**config.mk**
```make
export PLATFORM = ihp-sg13g2
export DESIGN_NAME = f1_light_seq
export DESIGN_NICKNAME = d
export VERILOG_FILES = /design/src/rtl/f1_pkg.sv /design/src/rtl/f1_delay_counter.sv /design/src/rtl/f1_light_seq.sv
export SDC_FILE = /design/constraint.sdc
export NUM_CORES = 1
export LEC_CHECK = 0
export ABC_CLOCK_PERIOD_IN_PS = 1500
export CORE_MARGIN = 22
export CORE_UTILIZATION = 62
export CTS_CLUSTER_DIAMETER = 40
export DETAILED_ROUTE_END_ITERATION = 10
export DONT_BUFFER_PORTS = 1
export MAX_ROUTING_LAYER = Metal4
export PLACE_DENSITY = 0.78
export SYNTH_ARGS = -nofsm -noshare
export SYNTH_HDL_FRONTEND = slang
export SYNTH_SLANG_ARGS = --single-unit
```
**constraint.sdc**
```tcl
create_clock -name clk -period 1.5 [get_ports clk]
set_input_delay 0.15 -clock clk [delete_from_list [all_inputs] [get_ports clk]]
set_output_delay 0.15 -clock clk [all_outputs]
set_load 0.005 [all_outputs]
```
**src/rtl/f1_pkg.sv**
```systemverilog
// Shared definitions for the F1 start-light sequencer: state encoding and
// default sizing used by the top level and the hold-delay counter.
package f1_pkg;

  // Default number of lights in the gantry and width of the hold delay.
  localparam int F1_N_LIGHTS = 8;
  localparam int F1_DW       = 8;

  // Sequencer states. IDLE waits for a trigger, FILL lights one lamp per
  // tick, HOLD keeps every lamp on until the hold counter expires.
  typedef enum logic [1:0] {
    IDLE = 2'd0,
    FILL = 2'd1,
    HOLD = 2'd2
  } f1_state_t;

endpackage : f1_pkg

```
**src/rtl/f1_delay_counter.sv**
```systemverilog
// Hold-delay counter for the start-light sequencer. Loads a value, then
// counts down by one on each enabled edge and parks at zero; it never wraps.
module f1_delay_counter
  import f1_pkg::*;
#(
  parameter int DW = F1_DW
) (
  input  logic          clk,
  input  logic          rst_n,
  input  logic          load,
  input  logic [DW-1:0] load_value,
  input  logic          en,
  output logic          zero
);

  logic [DW-1:0] count;

  // Load has priority over counting; a zero count simply holds.
  always_ff @(posedge clk) begin
    // NOTE: sequential state is updated with non-blocking assignments only,
    // so every register samples the pre-edge value of its neighbours.
    if (!rst_n) begin
      count <= '0;
    end else if (load) begin
      count <= load_value;
    end else if (en && (count != '0)) begin
      count <= count - DW'(1);
    end
  end

  assign zero = (count == '0);

endmodule : f1_delay_counter

```
**src/rtl/f1_light_seq.sv**
```systemverilog
// F1 start-light sequencer. On a trigger the lights fill LSB to MSB one per
// enabled tick, stay all-on for delay_q+1 further ticks, then go dark with a
// one-cycle go pulse. Loop mode restarts the fill instead of idling, and
// abort cancels the sequence from any state.
module f1_light_seq
  import f1_pkg::*;
#(
  parameter int N_LIGHTS = F1_N_LIGHTS,
  parameter int DW       = F1_DW
) (
  input  logic                clk,
  input  logic                rst_n,
  input  logic                en,
  input  logic                trigger,
  input  logic                abort,
  input  logic                loop,
  input  logic [DW-1:0]       delay_in,
  output logic [N_LIGHTS-1:0] data_out,
  output logic                busy,
  output logic                go
);

  f1_state_t           state;
  f1_state_t           state_next;
  logic [N_LIGHTS-1:0] data_next;
  logic                go_next;
  logic [DW-1:0]       delay_q;
  logic [DW-1:0]       delay_next;
  logic                cnt_load;
  logic                cnt_en;
  logic                cnt_zero;

  // The hold counter is loaded with the latched delay when the pattern
  // reaches all-ones and counts only on HOLD ticks that do not expire.
  f1_delay_counter #(
    .DW(DW)
  ) u_hold_cnt (
    .clk       (clk),
    .rst_n     (rst_n),
    .load      (cnt_load),
    .load_value(delay_q),
    .en        (cnt_en),
    .zero      (cnt_zero)
  );

  // Next-state, next-pattern and go decode; abort overrides everything.
  always_comb begin
    // NOTE: every signal written here gets a default first, so no path
    // through the case statement can leave a value undriven (no latches).
    state_next = state;
    data_next  = data_out;
    go_next    = 1'b0;
    delay_next = delay_q;
    cnt_load   = 1'b0;
    cnt_en     = 1'b0;

    if (abort) begin
      state_next = IDLE;
      data_next  = '0;
    end else begin
      unique case (state)
        IDLE: begin
          data_next = '0;
          // The trigger is sampled every edge, independent of the tick.
          if (trigger) begin
            state_next = FILL;
            delay_next = delay_in;
          end
        end

        FILL: begin
          if (en) begin
            data_next = {data_out[N_LIGHTS-2:0], 1'b1};
            // The lamp below the MSB already lit means this tick completes
            // the pattern, so the hold count starts now.
            if (data_out[N_LIGHTS-2]) begin
              state_next = HOLD;
              cnt_load   = 1'b1;
            end
          end
        end

        HOLD: begin
          if (en) begin
            if (cnt_zero) begin
              data_next = '0;
              go_next   = 1'b1;
              if (loop) begin
                state_next = FILL;
                delay_next = delay_in;
              end else begin
                state_next = IDLE;
              end
            end else begin
              cnt_en = 1'b1;
            end
          end
        end

        default: begin
          state_next = IDLE;
          data_next  = '0;
        end
      endcase
    end
  end

  // State, pattern, go pulse and latched delay registers.
  always_ff @(posedge clk) begin
    if (!rst_n) begin
      state    <= IDLE;
      data_out <= '0;
      go       <= 1'b0;
      delay_q  <= '0;
    end else begin
      state    <= state_next;
      data_out <= data_next;
      go       <= go_next;
      delay_q  <= delay_next;
    end
  end

  // Busy is a pure decode of the state, so it falls together with go.
  assign busy = (state != IDLE);

endmodule : f1_light_seq

```
==> results_dict.tcl, run 1 <==
set metrics [dict create \
    status "finished clean" \
    crit_buf_inv 1 \
    dp_hpwl_mm 3.729 \
    wl_per_cell_um 23.14 \
    cp-start-kind "register" \
    yosysTopAreaCell "dfrbpq_1" \
    antenna_found_initial 0 \
    maxCapViolations 0 \
    finalWirelength_mm 4.814 \
    place_ws_ps 176.9 \
    end_kind "register" \
    crit_chain "nor4_2 > nand3_1 > a221oi_1 > buf_1 > mux2_1" \
    tritoncts "done" \
    dr.pass1.iters 4 \
    cts_setup_buffers 0 \
    hold_buffers 0 \
    vdd_ir_drop_max_v 0.003794 \
    first_global_vias 1356 \
    cts_root_buf "buf_2" \
    setup_viol 0 \
    overflow 0 \
    syn_area_per_cell_sq_um 16.13 \
    drv_fanout 0 \
    cts_max_path_buffers 2 \
    die_area_sq_mm 0.01251 \
    power.leakage_nw 90.68 \
    hold_start "rst_n" \
    drtIter0Drc 96 \
    hp-class "input pin to register" \
    synth_cells 177 \
    final_hold_viol_count 0 \
    worst_slew_pin_slew_ps 342.0 \
    wl_metal3_mm 2.135 \
    clkTransAtPathRegs_ps 80 \
    ys_ff_latch 27 \
    n_fill_cell 221 \
    synth_area_leaders "dfrbpq_1 (46%), and2_1 (7.0%), mux2_1 (5.1%)" \
    post-route-drc-count 0 \
    io_pins 24 \
    cpPeakStageDelay_ps 240 \
    htree_levels 2 \
    cts_resized 0 \
    cp.arrival_ps 1430 \
    utilization 0.6980 \
    clock-sinks 27 \
    synth_area_sq_mm 0.002856 \
    grt_first_pass_wirelength_mm 7.999 \
    fin_crit_ps 1334 \
    routed-wl-metal4_um 188 \
    yosysWarnings 1 \
    die_h_um 111.9 \
    cp.required_ps 1590 \
    place.gp.congestion 0.5958 \
    timing.final.ws_setup_ps 165.8 \
    vias 1322 \
    port_buffers 0 \
    finalPower_mw 1.242 \
    clk_latency_ps 200 \
    via_per_inst 6.356 \
    cts_made_buffers 5 \
    nets 223 \
    crit_family "simple AND/OR/NAND/NOR gates" \
    setup_tns_ps 0 \
    areaGrowthSynthToFinish_pct 6.290 \
    grt_max_degree 26 \
    crit_type "register to register" \
    num_rows 17 \
    critPathLaunch "u_hold_cnt.count[0]$_SDFFE_PN0P_" \
    mostFrequentLayoutCells "dfrbpq_1 (27), tiehi (27), and2_1 (22), o21ai_1 (16), a21oi_1 (15)" \
    wl_metal2_mm 2.490 \
    grt_usage 0.07881 \
    ys_types 29 \
    drive_above_1_share 0.04327 \
    slowest_stage "buf_1" \
    core_sq_mm 0.004349 \
    yosysSeqAreaShare 0.4632 \
    period_share 0.8895 \
    crit_path_max_fanout 8 \
    skew_ps 5.298 \
    dr.max_layer_used "Metal4" \
    drv_slew 0 \
    taps 0 \
    start_util 0.6567 \
    antenna_cells 0 \
    p_per_area_mw_per_mm2 409.3 \
    die_w_um 111.9 \
    slew_headroom 0.8636 \
    postRouteAntennaNets 0 \
    max_freq_mhz 749.5 \
    synth_top_area_share 0.4632 \
    rsz0062_at_grt "no" \
    rr_startpoint "u_hold_cnt.count[0]$_SDFFE_PN0P_" \
]
==> worst register-to-register path, stage delays in order (launching register included) <==
cell	delay [ps]
dfrbpq_1	230
nor4_2	180
nand3_1	180
a221oi_1	180
buf_1	240
mux2_1	220
==> worst paths after layout <==
kind	endpoint	slack, ps	cells past startpoint
worst max-delay path	delay_q[2]$_SDFFE_PN0P_	170	5
worst min-delay path	u_hold_cnt.count[4]$_SDFFE_PN0P_	40	2
worst max register to register	delay_q[2]$_SDFFE_PN0P_	170	5
worst min register to register	u_hold_cnt.count[7]$_SDFFE_PN0P_	310	2
==> flip-flops by register name, summed over array words and instances (netlist names) <==
name and cells:
state 2, delay_q 8, go 1, u_hold_cnt.count 8, data_out 8
==> kinds of logic after synthesis <==
family / after synthesis / synth area share
buffers and inverters: 15 / 0.05591
DFF: 27 / 0.4632
other: 1 / 0.002541
and+or+nand+nor: 86 / 0.2853
muxes: 8 / 0.05083
AOI/OAI and AO/OA: 40 / 0.1423
==> where the power goes <==
group | switching [mW] | internal (mW)
logic | 0.0291 | 0.0242
clock network | 0.137 | 0.0692
registers | 0.00507 | 0.978
==> metal layers <==
layer	track usage	up-vias
Metal1	-	681
Metal4	0.002331	0
Metal5	-	-
Metal2	0.1457	593
Metal3	0.08596	48
==> Yosys cell counts <==
master and count:
a21o_1 3, buf_4 4, inv_1 2, or3_1 1
nand2b_1 6, buf_2 1, nor2_1 4, a221oi_1 6
nand3b_1 2, nor4_1 3, mux2_1 8, and2_1 22
dlygate4sd2_1 1, o21ai_1 16, buf_8 1, nor3_1 8
and4_1 1, buf_1 6, or2_1 4, tiehi 1
nand3_1 12, dfrbpq_1 27, nor2b_1 9, and3_1 3
a21oi_1 15, or2_2 2, nand4_1 2, nand2_1 6
nor4_2 1
==> metrics by stage <==
stage,instances,hold WS [ps],cell area [sq um]
floorplan,203,276.3,3045
global placement,202,254.1,2985
detailed placement,202,259.5,2985
CTS,208,39.50,3035
global route,208,38.86,3035
finish,208,42.97,3035
==> layout make-up <==
type,instances,area (sq um),share of cell area
multi-input combinational,134,1366,0.4501
sequential,27,1323,0.4357
tie,27,196.0,0.06455
timing repair buffer,12,88.91,0.02929
clock buffer,5,45.36,0.01494
inverter,2,10.89,0.003586
clock inverter,1,5.443,0.001793
Note: power is estimated with default switching activity, not from simulation.
==> run 2: changes to the inputs <==
Settings changed: CORE_UTILIZATION 62 to 64, CTS_BUF_LIST set to sg13g2_buf_8, PLACE_DENSITY 0.78 to 0.8.
==> run 2 against run 1 <==
Effect of this change: register-to-register slack is essentially flat; via count down 2.5%; flip-flop and latch count unchanged; global-route usage up 0.36 points; die area is 1.9% lower.
==> results_dict.tcl, run 2 (same netlist as run 1, synthesis figures left out) <==
set metrics [dict create \
    end_kind "register" \
    grtUsagemetal3 0.08872 \
    period_share 0.8823 \
    final_hold_viol_count 0 \
    drtIter0Drc 151 \
    tritoncts "done" \
    clock-sinks 27 \
    wl_per_cell_um 23.55 \
    grt.busiest_layer "Metal2" \
    first_global_vias 1308 \
    worst_slew_pin_slew_ps 255.0 \
    cts_root_buf "buf_8" \
    p_seq_frac 0.678 \
    max_freq_mhz 755.6 \
    cp.required_ps 1520 \
    cpPeakStageDelay_ps 240 \
    skew_ps 2.216 \
    n_fill_cell 186 \
    fin_cells 208 \
    internal-power_mw 1.262 \
    die_h_um 110.8 \
    swShare 0.1391 \
    place.gp.congestion 0.6308 \
    antenna_found_initial 0 \
    finalWirelength_mm 4.898 \
    antenna_cells 0 \
    cp.arrival_ps 1350 \
    crit_buf_inv 1 \
    p_sw_mw 0.2039 \
    hp-class "input pin to register" \
    hold_buffers 0 \
    cts_resized 0 \
    htree_levels 2 \
    start_util 0.6661 \
    post-route-drc-count 0 \
    largest_registers "data_out x8, delay_q x8, u_hold_cnt.count x8" \
    core_sq_mm 0.004287 \
    status "finished clean" \
    postRouteAntennaNets 0 \
    areaGrowthSynthToFinish_pct 8.831 \
    mostFrequentLayoutCells "dfrbpq_1 (27), tiehi (27), and2_1 (22), o21ai_1 (16), a21oi_1 (15)" \
    multiInputGateArea_sq_mm 0.001366 \
    clk_latency_ps 140 \
    setup_viol 0 \
    cts_max_path_buffers 2 \
    final_area_sq_mm 0.003108 \
    clkTransAtPathRegs_ps 30 \
    io_pins 24 \
    grt_use_metal4 0.001187 \
    drive_above_1_share 0.04327 \
    p_per_area_mw_per_mm2 471.5 \
    p_comb_frac 0.036 \
    clkPwrFrac 0.285 \
    grt_max_degree 26 \
    crit_type "register to register" \
    die_area_sq_mm 0.01228 \
    port_buffers 0 \
    slew_headroom 0.8983 \
    dp_hpwl_mm 3.681 \
    num_rows 17 \
    die_w_um 110.8 \
    setup_tns_ps 0 \
    via_per_inst 6.197 \
    cts_made_buffers 5 \
    vias 1289 \
    grt_usage 0.08239 \
    cts_setup_buffers 0 \
    crit_family "simple AND/OR/NAND/NOR gates" \
    crit_chain "nor4_2 > nand3_1 > a221oi_1 > buf_1 > mux2_1" \
    grt_first_pass_wirelength_mm 8.013 \
    nets 223 \
    timing.final.ws_setup_ps 176.5 \
    use_metal2 0.1551 \
    place_ws_ps 182.5 \
    crit_path_max_fanout 8 \
    slowest_stage "buf_1" \
    drv_slew 0 \
    placed_cell_area_sq_mm 0.002985 \
    place_inst 202 \
    taps 0 \
    drv_fanout 0 \
    rsz0062_at_grt "no" \
    maxCapViolations 0 \
    seq_area_sq_mm 0.001323 \
    dr.pass1.iters 4 \
    fin_crit_ps 1323 \
    overflow 0 \
    power.leakage_nw 90.86 \
    vdd_ir_drop_max_v 0.003833 \
    cp-start-kind "register" \
    whs_ps 99.09 \
]
-- run 2: final cells by class --
| cell class | instances | share of cell area |
|---|---|---|
| clock buffer | 5 | 0.03795 |
| clock inverter | 1 | 0.001751 |
| inverter | 2 | 0.003503 |
| multi-input combinational | 134 | 0.4396 |
| sequential | 27 | 0.4256 |
| tie | 27 | 0.06305 |
| timing repair buffer | 12 | 0.02860 |
-- run 2: worst paths after layout --
| kind | start | end | slack, ps | depth (start not counted) |
|---|---|---|---|---|
| setup / recovery | u_hold_cnt.count[0]$_SDFFE_PN0P_ | delay_q[2]$_SDFFE_PN0P_ | 180 | 5 |
| hold / removal | rst_n | u_hold_cnt.count[5]$_SDFFE_PN0P_ | 100 | 2 |
| setup reg to reg | u_hold_cnt.count[0]$_SDFFE_PN0P_ | delay_q[2]$_SDFFE_PN0P_ | 180 | 5 |
| hold reg to reg | u_hold_cnt.count[7]$_SDFFE_PN0P_ | u_hold_cnt.count[7]$_SDFFE_PN0P_ | 320 | 2 |
-- run 2: routing by layer --
metal | wire length (um) | vias up
Metal5 | 0 | -
Metal4 | 210 | 0
Metal3 | 2088 | 49
Metal2 | 2598 | 559
Metal1 | - | 681
-- run 2: worst register-to-register path: cells and delay by family, from the launching register on --
kind            cells  stage delay (ps)
compound gates      1              180
buf+inv             1              240
flops               1              210
mux                 1              220
simple gates        2              360
-- run 2: metrics by stage --
step	util	total power, mW
after detailed placement	0.6961	1.055
final	0.7249	1.466
after global placement	0.6961	1.053
after floorplan	-	1.057
after CTS	0.7249	1.474
after global routing	0.7249	1.504
-- run 2: power groups by stage --
stage               clock, mW  combinational (mW)  sequential [mW]
detailed placement          0              0.0518             1.00
finish                  0.418              0.0534            0.994
global route            0.450              0.0599            0.994
CTS                     0.428              0.0522            0.994
global placement            0              0.0500             1.00
floorplan                   0              0.0550             1.00
==> run 3: changes to the inputs <==
Settings changed: ABC_CLOCK_PERIOD_IN_PS 1500 to 1450.
Clock period 1.5 ns to 1.45 ns, I/O delays scaled along.
==> run 3 against run 2 <==
Effect of this change: worst setup slack lost 79 ps; highest routed layer unchanged; total power grew 2.9%; utilization shrank 0.21 points; global-route usage shrank 0.37 points; sequential share of layout area grew 0.12 points; first-iteration DRC count shrank 41%; hold slack lost 0.64 ps; design area shrank 0.29%; sequential power grew 4%; die area is the same.
==> results_dict.tcl, run 3 (same netlist as run 1, synthesis figures left out) <==
set metrics [dict create \
    port_buffers 0 \
    htree_levels 2 \
    status "finished clean" \
    clkTransAtPathRegs_ps 30 \
    p_sw_mw 0.2031 \
    r2r_slack_ps 100 \
    place.gp.congestion 0.6288 \
    wl_per_cell_um 23.06 \
    final_area_sq_mm 0.003099 \
    cts_max_path_buffers 2 \
    grt_first_pass_wirelength_mm 7.768 \
    setup_tns_ps 0 \
    drv_slew 0 \
    areaGrowthSynthToFinish_pct 8.513 \
    dr.pass1.iters 4 \
    start_util 0.6661 \
    vdd_ir_drop_max_v 0.003686 \
    die_area_sq_mm 0.01228 \
    skew_ps 1.175 \
    first_global_vias 1347 \
    crit_type "register to register" \
    max_freq_mhz 739.3 \
    clkPwrFrac 0.282 \
    hp-class "input pin to register" \
    worst_slew_pin_slew_ps 270.8 \
    hold_start "rst_n" \
    rr_worst_depth 5 \
    antenna_found_initial 0 \
    vias 1256 \
    tritoncts "done" \
    die_w_um 110.8 \
    cts_root_buf "buf_8" \
    grt_max_degree 26 \
    final_hold_viol_count 0 \
    swShare 0.1347 \
    r2r-end "delay_q[7]$_SDFFE_PN0P_" \
    p_per_area_mw_per_mm2 486.6 \
    drive_above_1_share 0.03865 \
    cts_made_buffers 5 \
    dp_hpwl_mm 3.687 \
    maxCapViolations 0 \
    end_kind "register" \
    internal-power_mw 1.305 \
    rsz0062_at_grt "no" \
    p_seq_frac 0.682 \
    min_to "u_hold_cnt.count[0]$_SDFFE_PN0P_" \
    cp.required_ps 1470 \
    finalWirelength_mm 4.773 \
    cts_resized 0 \
    slew_headroom 0.8920 \
    postRouteAntennaNets 0 \
    utilization 0.7228 \
    io_pins 24 \
    cts_setup_buffers 0 \
    setup_viol 0 \
    placed_cell_area_sq_mm 0.002976 \
    timing.final.ws_setup_ps 97.32 \
    via_per_inst 6.068 \
    cp-start-kind "register" \
    cp.arrival_ps 1380 \
    num_rows 17 \
    nets 222 \
    overflow 0 \
    mostFrequentLayoutCells "dfrbpq_1 (27), tiehi (27), and2_1 (22), o21ai_1 (16), a21oi_1 (15)" \
    taps 0 \
    finalPower_mw 1.508 \
    clock-sinks 27 \
    core_sq_mm 0.004287 \
    antenna_cells 0 \
    place_ws_ps 95.12 \
    power.leakage_nw 87.89 \
    crit_path_max_fanout 8 \
    post-route-drc-count 0 \
    rr_startpoint "u_hold_cnt.count[0]$_SDFFE_PN0P_" \
    grt_usage 0.07872 \
    drv_fanout 0 \
    hold_buffers 0 \
    die_h_um 110.8 \
    drtIter0Drc 89 \
    largest_registers "data_out x8, delay_q x8, u_hold_cnt.count x8" \
    fin_crit_ps 1353 \
    worstHoldPathCells 2 \
    clk_latency_ps 140 \
    p_comb_frac 0.036 \
    period_share 0.9329 \
]
[run 3: worst max-delay path by stage]
stage / endpoint / startpoint / slack, ps
2_1_floorplan: delay_q[0]$_SDFFE_PN0P_ / u_hold_cnt.count[0]$_SDFFE_PN0P_ / 250
3_3_place_gp: delay_q[6]$_SDFFE_PN0P_ / u_hold_cnt.count[0]$_SDFFE_PN0P_ / 210
3_5_place_dp: delay_q[7]$_SDFFE_PN0P_ / u_hold_cnt.count[0]$_SDFFE_PN0P_ / 100
4_1_cts: delay_q[7]$_SDFFE_PN0P_ / u_hold_cnt.count[0]$_SDFFE_PN0P_ / 90
5_1_grt: delay_q[6]$_SDFFE_PN0P_ / u_hold_cnt.count[0]$_SDFFE_PN0P_ / 20
6_report: delay_q[7]$_SDFFE_PN0P_ / u_hold_cnt.count[0]$_SDFFE_PN0P_ / 100
[run 3: layer usage]
layer | GRT usage | wire, um | up-vias
Metal5 | - | 0 | -
Metal4 | 0.001187 | 144 | 0
Metal1 | - | - | 680
Metal3 | 0.09313 | 2111 | 32
Metal2 | 0.1369 | 2517 | 544
[run 3: power by group through the flow]
stage               clock network [mW]  registers, mW  logic [mW]
finish                           0.425           1.03      0.0540
global route                     0.455           1.03      0.0608
CTS                              0.436           1.03      0.0525
detailed placement                   0           1.04      0.0523
global placement                     0           1.04      0.0512
floorplan                            0           1.04      0.0569
[run 3: cell type report]
cell class                      instances  area (sq um)
Multi-Input combinational cell        134          1366
Sequential cell                        27          1323
Fill cell                             202          1188
Tie cell                               27         196.0
Clock buffer                            5         117.9
Timing Repair Buffer                   11         79.83
Inverter                                2         10.89
Clock inverter                          1         5.443
[run 3: critical path: stages, from the launching register on]
cell      delay [ps]
dfrbpq_1         210
nor4_2           180
nand3_1          190
a221oi_1         210
buf_1            240
mux2_1           210
[run 3: stage by stage]
step,hold WS [ps],instances
2_1_floorplan,275.9,203
3_5_place_dp,255.5,201
5_1_grt,111.6,207
3_3_place_gp,249.1,201
4_1_cts,101.8,207
6_report,98.45,207
